File: config.mk
export PLATFORM = asap7
export DESIGN_NAME = reg_scan_dump_flat
export DESIGN_NICKNAME = d
export VERILOG_FILES = /design/src/rtl/reg_scan_dump_pkg.sv /design/src/rtl/reg_scan_dump_if.sv /design/src/rtl/reg_scan_cmp.sv /design/src/rtl/reg_scan_dump.sv /design/src/flat_wrapper.sv
export SDC_FILE = /design/constraint.sdc
export NUM_CORES = 1
export LEC_CHECK = 0
export ABC_AREA = 0
export BUFFER_PORTS_ARGS = -buffer_cell BUFx4_ASAP7_75t_R
export CORE_MARGIN = 0.5
export CORE_UTILIZATION = 45
export CORNER = TC
export CTS_CLUSTER_DIAMETER = 5
export DETAILED_ROUTE_END_ITERATION = 7
export PLACE_DENSITY_LB_ADDON = 0.12
export SLEW_MARGIN = 20
export SYNTH_ARGS = -nofsm -noshare
export SYNTH_HDL_FRONTEND = slang
export SYNTH_SLANG_ARGS = --single-unit
File: constraint.sdc
# times in ps, capacitances in fF
create_clock -name clk -period 480 [get_ports clk]
set_input_delay 48 -clock clk [delete_from_list [all_inputs] [get_ports clk]]
set_output_delay 48 -clock clk [all_outputs]
set_load 2 [all_outputs]
File: src/rtl/reg_scan_dump_pkg.sv
// reg_scan_dump_pkg: shared widths, defaults and FSM states for the register scan/dump block
package reg_scan_dump_pkg;
  localparam int DEFAULT_NUM_REGS = 32;
  localparam int DEFAULT_READ_LAT = 1;
  localparam int REG_ADDR_W = 5;
  localparam int DATA_W = 32;
  typedef enum logic [1:0] {IDLE, SETUP, EMIT, DONE} state_t;
endpackage

File: src/rtl/reg_scan_dump_if.sv
// reg_scan_dump_if: dump-beat stream from the scanner to its consumer
interface reg_scan_dump_if;
  import reg_scan_dump_pkg::*;
  logic out_valid, out_ready, out_mismatch, out_last;
  logic [REG_ADDR_W-1:0] out_idx;
  logic [DATA_W-1:0] out_data;
  modport master(output out_valid, out_idx, out_data, out_mismatch, out_last, input out_ready);
  modport slave(input out_valid, out_idx, out_data, out_mismatch, out_last, output out_ready);
endinterface

File: src/rtl/reg_scan_cmp.sv
// reg_scan_cmp: captures one read beat and flags it against its golden value
module reg_scan_cmp
  import reg_scan_dump_pkg::*;
(
  input  logic              clk,
  input  logic              rst,
  input  logic              i_en,
  input  logic [DATA_W-1:0] i_data,
  input  logic [DATA_W-1:0] i_exp,
  output logic [DATA_W-1:0] o_data,
  output logic              o_mismatch,
  output logic              o_neq
);
  logic [DATA_W-1:0] r_data;
  logic r_mismatch;
  assign o_neq = i_data != i_exp;
  assign o_data = r_data;
  assign o_mismatch = r_mismatch;
  // hold the captured beat between captures so it stays stable under back-pressure
  always_ff @(posedge clk) begin
    if (rst) begin
      r_data <= '0;
      r_mismatch <= 1'b0;
    end else if (i_en) begin
      r_data <= i_data;
      r_mismatch <= o_neq;
    end
  end
endmodule

File: src/rtl/reg_scan_dump.sv
// reg_scan_dump: sweeps the core register file, compares against a golden ROM and streams the beats
module reg_scan_dump
  import reg_scan_dump_pkg::*;
#(
  parameter int NUM_REGS = DEFAULT_NUM_REGS,
  parameter int READ_LAT = DEFAULT_READ_LAT
) (
  input  logic                  clk,
  input  logic                  rst,
  input  logic                  start,
  output logic [REG_ADDR_W-1:0] add_R,
  input  logic [DATA_W-1:0]     data_R,
  output logic [REG_ADDR_W-1:0] exp_addr,
  input  logic [DATA_W-1:0]     exp_data,
  reg_scan_dump_if.master       bus,
  output logic                  busy,
  output logic                  done,
  output logic [5:0]            err_count,
  output logic                  pass
);
  localparam logic [1:0] LAT = 2'(READ_LAT);
  localparam logic [REG_ADDR_W-1:0] LAST = REG_ADDR_W'(NUM_REGS - 1);
  state_t r_state;
  logic [REG_ADDR_W-1:0] r_idx;
  logic [1:0] r_lat;
  logic [5:0] r_err;
  logic r_valid, r_last, r_busy, r_done, r_pass;
  logic w_cap, w_neq;
  assign w_cap = r_state == SETUP && r_lat == LAT;
  assign add_R = r_idx;
  assign exp_addr = r_idx;
  assign bus.out_valid = r_valid;
  assign bus.out_idx = r_idx;
  assign bus.out_last = r_last;
  assign busy = r_busy;
  assign done = r_done;
  assign err_count = r_err;
  assign pass = r_pass;
  reg_scan_cmp u_cmp (
    .clk       (clk),
    .rst       (rst),
    .i_en      (w_cap),
    .i_data    (data_R),
    .i_exp     (exp_data),
    .o_data    (bus.out_data),
    .o_mismatch(bus.out_mismatch),
    .o_neq     (w_neq)
  );
  // sweep sequencer: wait out the read latency, capture, present the beat until accepted
  always_ff @(posedge clk) begin
    if (rst) begin
      r_state <= IDLE;
      r_idx <= '0;
      r_lat <= '0;
      r_err <= '0;
      r_valid <= 1'b0;
      r_last <= 1'b0;
      r_busy <= 1'b0;
      r_done <= 1'b0;
      r_pass <= 1'b0;
    end else begin
      case (r_state)
        IDLE: if (start) begin
          r_state <= SETUP;
          r_idx <= '0;
          r_lat <= '0;
          r_err <= '0;
          r_pass <= 1'b0;
          r_busy <= 1'b1;
        end
        SETUP: if (w_cap) begin
          r_state <= EMIT;
          r_lat <= '0;
          r_valid <= 1'b1;
          r_last <= r_idx == LAST;
          r_err <= r_err + 6'(w_neq);
        end else r_lat <= r_lat + 2'd1;
        EMIT: if (bus.out_ready) begin
          r_valid <= 1'b0;
          r_last <= 1'b0;
          if (r_last) begin
            r_state <= DONE;
            r_done <= 1'b1;
            r_pass <= r_err == '0;
          end else begin
            r_state <= SETUP;
            r_idx <= r_idx + 1'b1;
          end
        end
        DONE: begin
          r_state <= IDLE;
          r_done <= 1'b0;
          r_busy <= 1'b0;
        end
        default: r_state <= IDLE;
      endcase
    end
  end
endmodule

File: src/flat_wrapper.sv
// flat-port wrapper written by rule: the top's interface ports become plain ports
module reg_scan_dump_flat import reg_scan_dump_pkg::*;
#(
  parameter int NUM_REGS = DEFAULT_NUM_REGS,
  parameter int READ_LAT = DEFAULT_READ_LAT
)
  (clk, rst, start, add_R, data_R, exp_addr, exp_data, busy, done, err_count, pass, bus_out_valid, bus_out_idx, bus_out_data, bus_out_mismatch, bus_out_last, bus_out_ready);
  reg_scan_dump_if bus_i ();
  input  logic clk;
  input  logic rst;
  input  logic start;
  output logic [REG_ADDR_W-1:0] add_R;
  input  logic [DATA_W-1:0] data_R;
  output logic [REG_ADDR_W-1:0] exp_addr;
  input  logic [DATA_W-1:0] exp_data;
  output logic busy;
  output logic done;
  output logic [5:0] err_count;
  output logic pass;
  output wire logic [$bits(bus_i.out_valid)-1:0] bus_out_valid;
  output wire logic [$bits(bus_i.out_idx)-1:0] bus_out_idx;
  output wire logic [$bits(bus_i.out_data)-1:0] bus_out_data;
  output wire logic [$bits(bus_i.out_mismatch)-1:0] bus_out_mismatch;
  output wire logic [$bits(bus_i.out_last)-1:0] bus_out_last;
  input wire logic [$bits(bus_i.out_ready)-1:0] bus_out_ready;
  assign bus_out_valid = bus_i.out_valid;
  assign bus_out_idx = bus_i.out_idx;
  assign bus_out_data = bus_i.out_data;
  assign bus_out_mismatch = bus_i.out_mismatch;
  assign bus_out_last = bus_i.out_last;
  assign bus_i.out_ready = bus_out_ready;
  reg_scan_dump #(.NUM_REGS(NUM_REGS), .READ_LAT(READ_LAT)) u_core (.clk(clk), .rst(rst), .start(start), .add_R(add_R), .data_R(data_R), .exp_addr(exp_addr), .exp_data(exp_data), .bus(bus_i), .busy(busy), .done(done), .err_count(err_count), .pass(pass));
endmodule
### After elaboration in Yosys (flattened, before gate mapping)

Cells that the tools add are included.
W data, S select, Z words.

| cells by class | value |
|---|---|
| multiplexer cells | 29 |
| eq/ne operators | 11 |
| reduce and logical (&&, ||, !) cells | 16 |
| $add $sub $neg | 3 |

Operator list:

| kind | count |
|---|---|
| $ne A32 B32 Y1 | 1 |
| $mux W5 | 3 |
| $mux W2 | 6 |
| $mux W6 | 2 |
| $pmux W6 S2 | 1 |
| $reduce_and A3 Y1 | 4 |
| $pmux W1 S2 | 5 |
| $pmux W5 S2 | 1 |
| $reduce_bool A2 Y1 | 5 |
| $mux W1 | 9 |
| $ne A2 B2 Y1 const B | 4 |
| $pmux W2 S4 | 1 |
| $reduce_and A4 Y1 | 2 |
| $add A6 B1 Y6 | 1 |
| $logic_not A6 Y1 | 1 |
| $add A5 B1 Y5 const B | 1 |
| $eq A5 B5 Y1 const B | 1 |
| $eq A2 B1 Y1 const B | 2 |
| $eq A2 B2 Y1 const B | 2 |
| $pmux W2 S2 | 1 |
| $reduce_and A2 Y1 | 2 |
| $add A2 B1 Y2 const B | 1 |
| $logic_not A2 Y1 | 1 |
| $ne A2 B1 Y1 const B | 1 |
| $logic_and A1 B1 Y1 | 1 |

| storage, ports and cells | value |
|---|---|
| word-level logic and storage cells | 70 |
| bits in registers | 53 |
| input bits | 68 |
| output and inout port bits | 59 |

### Logic depth before layout (Yosys ltp)

Gate-level depths: netlist of run 1.

| depth | value |
|---|---|
| depth after elaboration | 4 |
| depth in mapped cells | 7 |

### Cells and area by module

Synthesis of run 1 repeated with hierarchy kept, for this count alone.

| unflattened totals | value |
|---|---|
| cell total of the unflattened synthesis | 326 |
| area total of the unflattened synthesis | 41.932 um2 |

Modules (own cells, without submodules):

| module | cells an instance | seq. area each (um2) | area each (um2) | times used |
|---|---|---|---|---|
| reg_scan_cmp | 187 | 9.623 | 25.005 | 1 |
| reg_scan_dump | 139 | 5.832 | 16.927 | 1 |

### Least setup slack after synthesis of run 1

OpenSTA, ideal clock, no wires.

| timing | value |
|---|---|
| path type | register to register |
| start point | reg u_core.r_state[0] |
| end point | reg u_core.u_cmp.r_data[20], in the netlist u_core.u_cmp.o_data[20] |
| data arrival time | 255.9 ps |
| stages on the path, launching flop included | 7 |
| required time | 459.9 ps |
| clock period less this slack | 276.0 ps |
| path slack | 204.0 ps |
| cells stage by stage | DFFHQNx1 -> INVx1 -> OA211x2 -> OR3x2 -> INVx1 -> BUFx3 -> OA211x2 |

| on the way | value |
|---|---|
| cells in the longest elaborated chain, start to end | 2 |

Ends and longest elaborated chain:

| element | line | source |
|---|---|---|
| from (decl) | reg_scan_dump.sv:23 | `state_t r_state;` |
| from (signal assigned) | reg_scan_dump.sv:52 | `r_state <= IDLE;` |
| from (signal assigned) | reg_scan_dump.sv:64 | `r_state <= SETUP;` |
| from (signal assigned) | reg_scan_dump.sv:72 | `r_state <= EMIT;` |
| $eq A2 B1 Y1 | reg_scan_dump.sv:29 | `assign w_cap = r_state == SETUP && r_lat == LAT;` |
| $logic_and A1 B1 Y1 | reg_scan_dump.sv:29 |  |
| to (signal assigned) | reg_scan_cmp.sv:25 | `r_data <= i_data;` |
| to (decl) | reg_scan_cmp.sv:14 | `logic [DATA_W-1:0] r_data;` |

Every way passes these cells.
A chain may end at the register's enable or synchronous reset.

### Worst setup path after layout of run 1

| timing | value |
|---|---|
| start point | reg u_core.r_state[0] |
| end point | reg u_core.u_cmp.r_data[8], in the netlist u_core.u_cmp.o_data[8] |

Same word-level chain as after synthesis.

==> impl_results.md, run 1 <==
- Final Hold Viols: 0
- Vias in the first global route: 3,300
- First-pass GRT wire length: 1440 um
- TritonCTS clock tree: done
- CP endpoint kind: flop
- Post-Syn Area: roughly 44 um^2
- Final Wtd Congestion: around 0.52
- CP endpoint: u_core.u_cmp.o_data[8]
- Worst Hold Class: in2reg
- TritonCTS buffer count: 5
- Clock root cell: BUFx2
- DR iter-0 viols: 68
- Row cnt: 36
- Internal power: 267.9 uW
- Top cells by area, synth: DFFHQNx1 (35%), XNOR2x2 (13%), OA211x2 (11%)
- Worst Reg2Reg Path Length in Cells: 6
- CP max stage delay: 102 ps
- Relative slew slack: 68.28%
- Post-layout min period: about 370 ps
- Fmax: roughly 2.7 GHz
- Outcome: completed
- # resized after CTS: 0
- Post-synthesis sequential area ratio: 35.30%
- Hold slack: 13.35 ps
- CP Data Required Time: 528 ps
- Pins over their slew limit: 0
- Static leakage: 58.12 nW
- Vias: 3,223
- Antenna Diode Count: 0
- Mean number of vias per cell: 6.139
- Layout cell share with drive strength beyond 1: 62.91%
- Share of the synthesized area in the top cell type: around a third
- DRC viols: 0
- I/O pins: 127
- Postcts setup bufs: 0
- Setup TNS: 0 ps
- WP data arrival: 421 ps
- Clock sink count: 53
- Skew-Pair Late Insertion Delay: approximately 60 ps
- Yosys top cell by area: DFFHQNx1
- Pwr per Cell Area: 6355 nW/um^2
- Synth Net Count: 407
- Final period util: 77.80%
- Flop2flop setup slack: ~110 ps
- Setup CP Type: reg2reg
- Final non-filler cell total: ~530
- Syn-to-layout area delta: 32.87%
- Fin nets: 520
- RSZ-0062 raised after global routing: no
- Final setup violation count: 0
- Synth top cells by count: INVx1 (55), DFFHQNx1 (53), OA211x2 (40), XNOR2x2 (35), OR2x2 (34)
- Die area: 118.0 um^2
- Max Cap Viol: 0
- Top-count cell post-synth: INVx1
- Crit. Startpoint: u_core.r_state[0]
- Core area: 95.00 um^2
- Dpl hpwl: a little under 700 um
- Die width: 10.86 um
- Switching Fraction: 27.52%
- Main synth FF type: DFFHQNx1
- Slew @ Worst Pin: 101.5 ps
- Largest net degree at the start of global routing: 42
- P_sw: 101.7 uW
- RR Endpoint: u_core.u_cmp.o_data[8]
- Synth Warn #: 1
- GRT Total Usage: 9.173%
- Async SR Flop Fraction: 0%
- Gr ovfl total: 0
- Mean Syn Cell Area: 0.1292 um^2
- Initial core utilization: 46.09%
- Cells after Synth: 339
- Pre-antenna DRT Iters: 5
- Netlist cell types: 26
- FF+latch count, synth: 53
- Filler Cell Count: 538
- CP cell instances: INVx1 > OA211x2 > OR3x2 > INVx1 > BUFx3 > OA211x2
- Clock transition at the registers of the reported paths: 49 ps
- PortBufs: 126
- CTS H-tree lvls: 2
- Worst Path Max Fanout: 23
- Combinational share of power: 35.4%
- Maximum buffer depth of the clock tree: 2
- Clk pwr share: between 20% and 30%
- Placed Instances: roughly 520
- Peak supply drop: 0.002035 V
- Startpoint Class: flop
- Part of the power in registers: between 40 and 50%
- ANT nets after route: 0
- Post-Route WL: 859 um
- CP max stage cell: DFFHQNx1
- Worst r2r src: u_core.r_state[0]
- Worst Skew: 5.865 ps
- Routed len/inst: roughly 1.6 um
- Die H: around 11 um
[through the flow]
stage / instance area [um^2] / util [%] / power [mW] / worst slack, ps
4_1_cts: 58.17 / 61.23 / 0.3720 / 113.4
2_1_floorplan: 43.78 / - / 0.2521 / 204.0
3_3_place_gp: 57.15 / 60.16 / 0.2988 / 122.6
6_report: 58.17 / 61.23 / 0.3697 / 106.6
5_1_grt: 58.17 / 61.23 / 0.3813 / 96.26
3_5_place_dp: 57.15 / 60.16 / 0.2995 / 118.5
[sequential cells by signal, indices dropped and copies added (netlist names)]
signal                   cells
u_core.r_lat                 2
u_core.pass                  1
u_core.bus.out_last          1
u_core.bus.out_valid         1
u_core.err_count             6
u_core.r_state               2
u_core.add_R                 5
u_core.u_cmp.o_data         32
u_core.busy                  1
u_core.done                  1
u_core.u_cmp.o_mismatch      1
[cell families (layout without fill, tap and decap cells)]
family / Yosys count / after routing / synth area share (%)
buffers and inverters: 80 / 194 / 9.857
AND/OR/NAND/NOR: 89 / 89 / 18.51
XOR/XNOR: 51 / 51 / 18.68
AO/OA/AOI/OAI: 66 / 66 / 17.65
flip-flops: 53 / 53 / 35.30
[critical path, delay by kind of cell, from the launching register on]
| kind | cells | cell delay, ps |
|---|---|---|
| and+or+nand+nor | 1 | 39 |
| DFF | 1 | 102 |
| AOI/OAI and AO/OA | 2 | 89 |
| buffers and inverters | 3 | 122 |
[how the worst min path moves through the flow]
stage / start / to / slack [ps] / depth (start not counted)
finish: rst / u_core.bus.out_last / 13 / 3
floorplan: u_core.add_R[0] / u_core.add_R[0] / 65 / 1
global route: rst / u_core.bus.out_last / 10 / 3
CTS: rst / u_core.bus.out_last / 13 / 3
global placement: u_core.add_R[4] / u_core.bus.out_last / 69 / 2
detailed placement: u_core.add_R[0] / u_core.add_R[0] / 68 / 1
[area by class of cell]
type | count | area, um^2 | area share [%]
Tap cell | 72 | 2.100 | 3.609
Inverter | 56 | 2.464 | 4.236
Multi-Input combinational cell | 206 | 24.01 | 41.28
Timing Repair Buffer | 130 | 13.19 | 22.68
Clock buffer | 8 | 0.9477 | 1.629
Sequential cell | 53 | 15.45 | 26.57
[repair_timing]
action	4_1_cts	5_1_grt
endpoints found under the hold margin	3	0
hold buffers	1	0
setup endpoints to repair	0	0
[cell usage in the layout, fill, tap and decap left out]
| master | Yosys | final |
|---|---|---|
| OAI21x1 | 3 | 3 |
| BUFx3 | 4 | 3 |
| OA31x2 | 1 | 1 |
| AND5x1 | 2 | 2 |
| AO31x2 | 2 | 2 |
| XOR2x2 | 16 | 16 |
| OA21x2 | 7 | 7 |
| AOI21x1 | 3 | 3 |
| BUFx24 | 0 | 1 |
| OR3x2 | 1 | 1 |
| AO21x1 | 9 | 9 |
| BUFx2 | 19 | 8 |
| AOI211x1 | 1 | 1 |
| AND3x1 | 7 | 7 |
| OR3x1 | 7 | 7 |
| DFFHQNx1 | 53 | 53 |
| OR4x1 | 7 | 7 |
| AND2x2 | 10 | 10 |
| OR2x2 | 34 | 34 |
| INVx2 | 1 | 1 |
| NAND2x1 | 6 | 6 |
| INVx1 | 55 | 55 |
| XNOR2x2 | 35 | 35 |
| AND4x1 | 10 | 10 |
| OA211x2 | 40 | 40 |
| BUFx4 | 0 | 126 |
| NOR2x1 | 5 | 5 |
[per-layer routing]
layer,share of wire (%),routed length [um],global-route usage [%],vias to the layer above
M7,0,0,0,-
M5,4.7,40,3.191,0
M2,37,317,18.93,1611
M6,0,0,0,0
M1,-,-,-,1327
M3,49,419,18.40,205
M4,9.4,81,4.256,80
[power by group through the flow]
stage	Clock (mW)	Sequential [mW]	Combinational, mW
floorplan	0	0.166	0.0864
global placement	0	0.168	0.131
detailed placement	0	0.168	0.132
CTS	0.0782	0.162	0.132
global route	0.0816	0.162	0.137
finish	0.0771	0.162	0.131
Power figures use the tool's default switching activity.
==> run 2, diff against run 1 <==
==> constraint.sdc (replaced) <==
# times in ps, capacitances in fF
create_clock -name clk -period 379 [get_ports clk]
set_input_delay 37.9 -clock clk [delete_from_list [all_inputs] [get_ports clk]]
set_output_delay 37.9 -clock clk [all_outputs]
set_load 2 [all_outputs]
==> run 2 against run 1 <==
Against the previous run:
- combinational power rose by 28%
- global-route usage fell by 0.11 points
- clock power rose by 25%
- maximum frequency rose by 12%
- routed wire length fell by 0.58%
- die area did not move
- hold slack got worse by 8.5 ps
- design area rose by 0.10%
- sequential power rose by 25%
- first-iteration DRC count rose by 10%
- setup slack got worse by 60 ps
- flip-flop and latch count did not move
- highest routed layer unchanged
==> impl_results.md, run 2 (synthesis results as in run 1) <==
- Outcome: completed
- Clock transition at the registers of the reported paths: 48 ps (about the same)
- PortBufs: 126 (unchanged)
- Dpl cell area: 57.24 um^2 (+0.15%)
- Slew @ Worst Pin: 87.70 ps (-13.82 ps)
- Multi-input gate area: 24.01 um^2 (unchanged)
- TritonCTS buffer count: 5 (unchanged)
- CP Data Required Time: 425 ps (-103 ps)
- Filler Cell Count: 553 (+2.8%)
- Pre-antenna DRT Iters: 2 (-3)
- # resized after CTS: 0 (unchanged)
- Most frequent cells in the layout: BUFx4 (126), INVx1 (55), DFFHQNx1 (53)
- Worst Hold Class: in2reg
- I/O pins: 127 (unchanged)
- Relative slew slack: 72.59% (+4.3 points)
- ANT nets after route: 0 (unchanged)
- Skew-Pair Late Insertion Delay: 58 ps (-2 ps)
- Final Hold Viols: 0 (unchanged)
- Maximum buffer depth of the clock tree: 2 (unchanged)
- Die H: 10.86 um (unchanged)
- Finished Cell Area: 58.23 um^2 (+0.10%)
- RSZ-0062 raised after global routing: no
- First-pass GRT wire length: 1423 um (-1.2%)
- Combinational share of power: 35.9% (+0.5 points)
- Post-layout min period: 332.2 ps (-41.28 ps)
- Final Wtd Congestion: 0.5282 (+0.69%)
- TritonCTS clock tree: done
- Postcts setup bufs: 0 (unchanged)
- Clk pwr share: 20.7% (-0.2 points)
- Part of the power in registers: 43.4% (-0.3 points)
- Gr ovfl total: 0 (unchanged)
- Die width: 10.86 um (unchanged)
- Setup TNS: 0 ps (unchanged)
- Reg area: 15.45 um^2 (unchanged)
- Clock sink count: 53 (unchanged)
- Setup CP Type: reg2reg
- DRC viols: 0 (unchanged)
- CP endpoint kind: flop
- Syn-to-layout area delta: 33.00%
- Fin nets: 521 (+0.19%)
- Static leakage: 58.25 nW (+0.23%)
- Initial core utilization: 46.09% (unchanged)
- Dpl hpwl: 692.5 um (+0.71%)
- Die area: 118.0 um^2 (unchanged)
- Clock root cell: BUFx2
- Hold slack: 4.823 ps (-8.524 ps)
- Routed len/inst: 1.627 um (-0.58%)
- Cts-stage hold buffer count: 1 (unchanged)
- Final setup violation count: 0 (unchanged)
- Final period util: 87.64% (+9.8 points)
- Worst Skew: 5.549 ps (-0.3164 ps)
- Peak supply drop: 0.002523 V (+24%)
- Switching Fraction: 27.41% (-0.11 points)
- GRT Total Usage: 9.064% (-0.11 points)
- Fmax: 3.011 GHz (+12%)
- Internal power: 339.4 uW (+27%)
- Pwr per Cell Area: 8032 nW/um^2 (+26%)
- Most common cell after layout, fill and taps aside: BUFx4
- Vias in the first global route: 3,352 (+1.6%)
- Largest net degree at the start of global routing: 41 (-2.4%)
- Startpoint Class: flop
- Worst Path Max Fanout: 35 (+52%)
- P_sw: 128.2 uW (+26%)
- Vias: 3,261 (+1.2%)
- Number of flip-flops in the largest register: 32 (unchanged)
- Post-Route WL: 854 um (-0.58%)
- Mean number of vias per cell: 6.211 (+1.2%)
- Core area: 95.00 um^2 (unchanged)
- CTS H-tree lvls: 2 (unchanged)
- Row cnt: 36 (unchanged)
- Pins over their slew limit: 0 (unchanged)
- WP data arrival: 378 ps (-44 ps)
- Max Cap Viol: 0 (unchanged)
- Layout cell share with drive strength beyond 1: 62.91% (unchanged)
- DR iter-0 viols: 75 (+10%)
- Antenna Diode Count: 0 (unchanged)
==> run 2: cell count changes in the layout (fill, tap and decap cells not counted) <==
cell / delta
BUFx2: -2
BUFx3: +1
BUFx4f: +1
==> run 2: path summary, 6_finish.rpt <==
check                                  startpoint                       to  slack [ps]  depth (start not counted)
worst max register to register  u_core.r_state[1]  u_core.u_cmp.o_data[19]          47                          5
worst min register to register    u_core.add_R[0]          u_core.add_R[0]          67                          1
worst min-delay path                          rst          u_core.add_R[4]           5                          3
worst max-delay path            u_core.r_state[1]  u_core.u_cmp.o_data[19]          47                          5
==> run 2: stage by stage <==
stage	std cells	power, mW	utilization, %	setup slack [ps]
after detailed placement	517	0.3797	60.25	56.74
final	525	0.4677	61.30	46.83
after global placement	517	0.3790	60.25	56.73
after floorplan	339	0.3192	-	103.0
after CTS	525	0.4704	61.30	50.70
after global routing	525	0.4824	61.30	36.02
==> run 2: layer usage <==
| metal | vias to the layer above | wire length (um) | track usage, % |
|---|---|---|---|
| M1 | 1328 | - | - |
| M2 | 1657 | 313 | 18.29 |
| M3 | 197 | 425 | 19.02 |
| M4 | 79 | 79 | 4.122 |
| M5 | 0 | 36 | 2.601 |
| M6 | 0 | 0 | 0 |
| M7 | - | 0 | 0 |
==> run 2: layout make-up <==
cell class                      instances  area share [%]
Sequential cell                        53           26.54
Tap cell                               72           3.605
Timing Repair Buffer                  131           22.81
Inverter                               56           4.231
Multi-Input combinational cell        206           41.24
Clock buffer                            7           1.577
==> run 2: worst max-delay path, stage by stage, from the launching register on <==
cell and delay (ps):
DFFHQNx1 86, OA211x2 59, OR3x2 59, INVx1 17, BUFx3 47, OA211x2 41
==> run 2: power groups by stage <==
stage	registers [mW]	logic (mW)	clock network, mW
after floorplan	0.210	0.109	0
after global placement	0.211	0.168	0
after global routing	0.204	0.175	0.103
after detailed placement	0.211	0.169	0
after CTS	0.203	0.169	0.0978
final	0.203	0.168	0.0967
==> run 3, diff against run 2 <==
==> constraint.sdc (replaced) <==
# times in ps, capacitances in fF
create_clock -name clk -period 379 [get_ports clk]
set_input_delay 113.7 -clock clk [delete_from_list [all_inputs] [get_ports clk]]
set_output_delay 113.7 -clock clk [all_outputs]
set_load 2 [all_outputs]
==> run 3 against run 2 <==
Against the previous run:
- clock-buffer cell count fell by 1
- total power decreased by 4.4%
- non-clock buffer count shrank 1
- register-to-register slack worse by 12 ps
- via count decreased by 0.18%
- critical endpoint is now u_core.u_cmp.o_data[13]
==> impl_results.md, run 3 (synthesis results as in run 1) <==
- Critical path's most frequent cell: OA211x2
- Fin nets: 520 (-0.19%)
- Final Wtd Congestion: 0.5367 (+1.6%)
- Setup TNS: 0 ps (unchanged)
- Final non-filler cell total: 524 (-0.19%)
- DRC viols: 0 (unchanged)
- Pins over their slew limit: 0 (unchanged)
- Gr ovfl total: 0 (unchanged)
- Number of flip-flops in the largest register: 32 (unchanged)
- Row cnt: 36 (unchanged)
- Final Hold Viols: 0 (unchanged)
- Slew @ Worst Pin: 91.02 ps (+3.320 ps)
- Vias in the first global route: 3,330 (-0.66%)
- Syn-to-layout area delta: 32.20%
- CP max stage cell: DFFHQNx1
- Post-Route WL: 849 um (-0.59%)
- Most common cell after layout, fill and taps aside: BUFx4
- DR iter-0 viols: 88 (+17%)
- Worst Path Max Fanout: 35 (unchanged)
- RSZ-0062 raised after global routing: no
- Fmax: 2.909 GHz (-3.4%)
- Worst Hold Class: reg2reg
- Outcome: completed
- Hold slack: 67.25 ps (+62.42 ps)
- TritonCTS buffer count: 5 (unchanged)
- Bufs and invs on worst path: 2 (unchanged)
- Layout cell share with drive strength beyond 1: 62.83% (-0.082 points)
- Post-layout min period: 343.7 ps (+11.54 ps)
- Antenna Diode Count: 0 (unchanged)
- Relative slew slack: 71.56% (-1.0 points)
- TritonCTS clock tree: done
- Die width: 10.86 um (unchanged)
- Maximum buffer depth of the clock tree: 2 (unchanged)
- Max Cap Viol: 0 (unchanged)
- Die H: 10.86 um (unchanged)
- Clock root cell: BUFx2
- Top delay family on crit path: compound AO/OA/AOI/OAI gates
- GRT Total Usage: 8.958% (-0.11 points)
- Initial core utilization: 46.09% (unchanged)
- Clock sink count: 53 (unchanged)
- WP data arrival: 388 ps (+11 ps)
- CP Data Required Time: 424 ps (about the same)
- Multi-input gate area: 24.01 um^2 (unchanged)
- Reg area: 15.45 um^2 (unchanged)
- Pwr per Cell Area: 7729 nW/um^2 (-3.8%)
- Die area: 118.0 um^2 (unchanged)
- # resized after CTS: 0 (unchanged)
- ANT nets after route: 0 (unchanged)
- Cts-stage hold buffer count: 0 (-1)
- Final setup violation count: 0 (unchanged)
- Placed Instances: 517 (unchanged)
- Dpl hpwl: 679.6 um (-1.9%)
- Clock transition at the registers of the reported paths: 45 ps (-4 ps)
- I/O pins: 127 (unchanged)
- Final period util: 90.69% (+3.0 points)
- CTS H-tree lvls: 2 (unchanged)
- CP cell instances: OA211x2 > OR3x2 > INVx1 > BUFx3 > OA211x2
- CP max stage delay: 86 ps (about the same)
- Startpoint Class: flop
- Largest net degree at the start of global routing: 41 (unchanged)
- Setup CP Type: reg2reg
- Core area: 95.00 um^2 (unchanged)
- Routed len/inst: 1.620 um (-0.40%)
- Peak supply drop: 0.002584 V (+2.4%)
- Vias: 3,255 (-0.18%)
- Postcts setup bufs: 0 (unchanged)
- First-pass GRT wire length: 1410 um (-0.91%)
- PortBufs: 126 (unchanged)
- Worst Skew: 5.321 ps (-0.2277 ps)
- Mean number of vias per cell: 6.212 (about the same)
- Filler Cell Count: 532 (-3.8%)
- Static leakage: 57.71 nW (-0.92%)
- CP endpoint kind: flop
- Pre-antenna DRT Iters: 2 (unchanged)
- Most frequent cells in the layout: BUFx4 (126), INVx1 (55), DFFHQNx1 (53)
- Skew-Pair Late Insertion Delay: 57 ps (about the same)
## run 3: cell count changes in the layout (fill, tap and decap cells not counted), sizes merged
cell,before,now
INV,56,57
BUF,138,136
## run 3: routing by layer
metal / wire (um) / part of all wire, % / global-route usage [%]
M2: 314 / 37 / 18.15
M3: 412 / 49 / 18.09
M4: 81 / 9.5 / 4.524
M5: 41 / 4.8 / 2.948
M6: 0 / 0 / 0
M7: 0 / 0 / 0
## run 3: final cells by class
type                    instances  share of cell area, %
clock inverters                 1                 0.1259
repair buffers                130                  22.82
well taps                      72                  3.627
flip-flops and latches         53                  26.70
multi-input cells             206                  41.49
clock buffers                   6                 0.9824
inverters                      56                  4.257
## run 3: final timing paths
kind,slack (ps),start,endpoint,depth (start not counted)
worst max-delay path,35,u_core.r_state[1],u_core.u_cmp.o_data[13],5
worst min-delay path,67,u_core.add_R[0],u_core.add_R[0],1
worst max register to register,35,u_core.r_state[1],u_core.u_cmp.o_data[13],5
worst min register to register,67,u_core.add_R[0],u_core.add_R[0],1
## run 3: per-stage QoR
| stage | cell area, um^2 | utilization [%] | power [mW] | worst slack (ps) |
|---|---|---|---|---|
| global placement | 57.24 | 60.25 | 0.3795 | 23.91 |
| CTS | 57.88 | 60.93 | 0.4504 | 41.01 |
| detailed placement | 57.24 | 60.25 | 0.3800 | 22.28 |
| finish | 57.88 | 60.93 | 0.4474 | 35.29 |
| floorplan | 43.78 | - | 0.3192 | 59.86 |
| global route | 57.88 | 60.93 | 0.4616 | 26.32 |
## run 3: power breakdown
| part | internal (mW) | switching, mW | total [mW] |
|---|---|---|---|
| logic | 0.0998 | 0.0681 | 0.168 |
| registers | 0.195 | 0.00798 | 0.203 |
| clock network | 0.0258 | 0.0505 | 0.0764 |
| total | 0.321 | 0.127 | 0.447 |
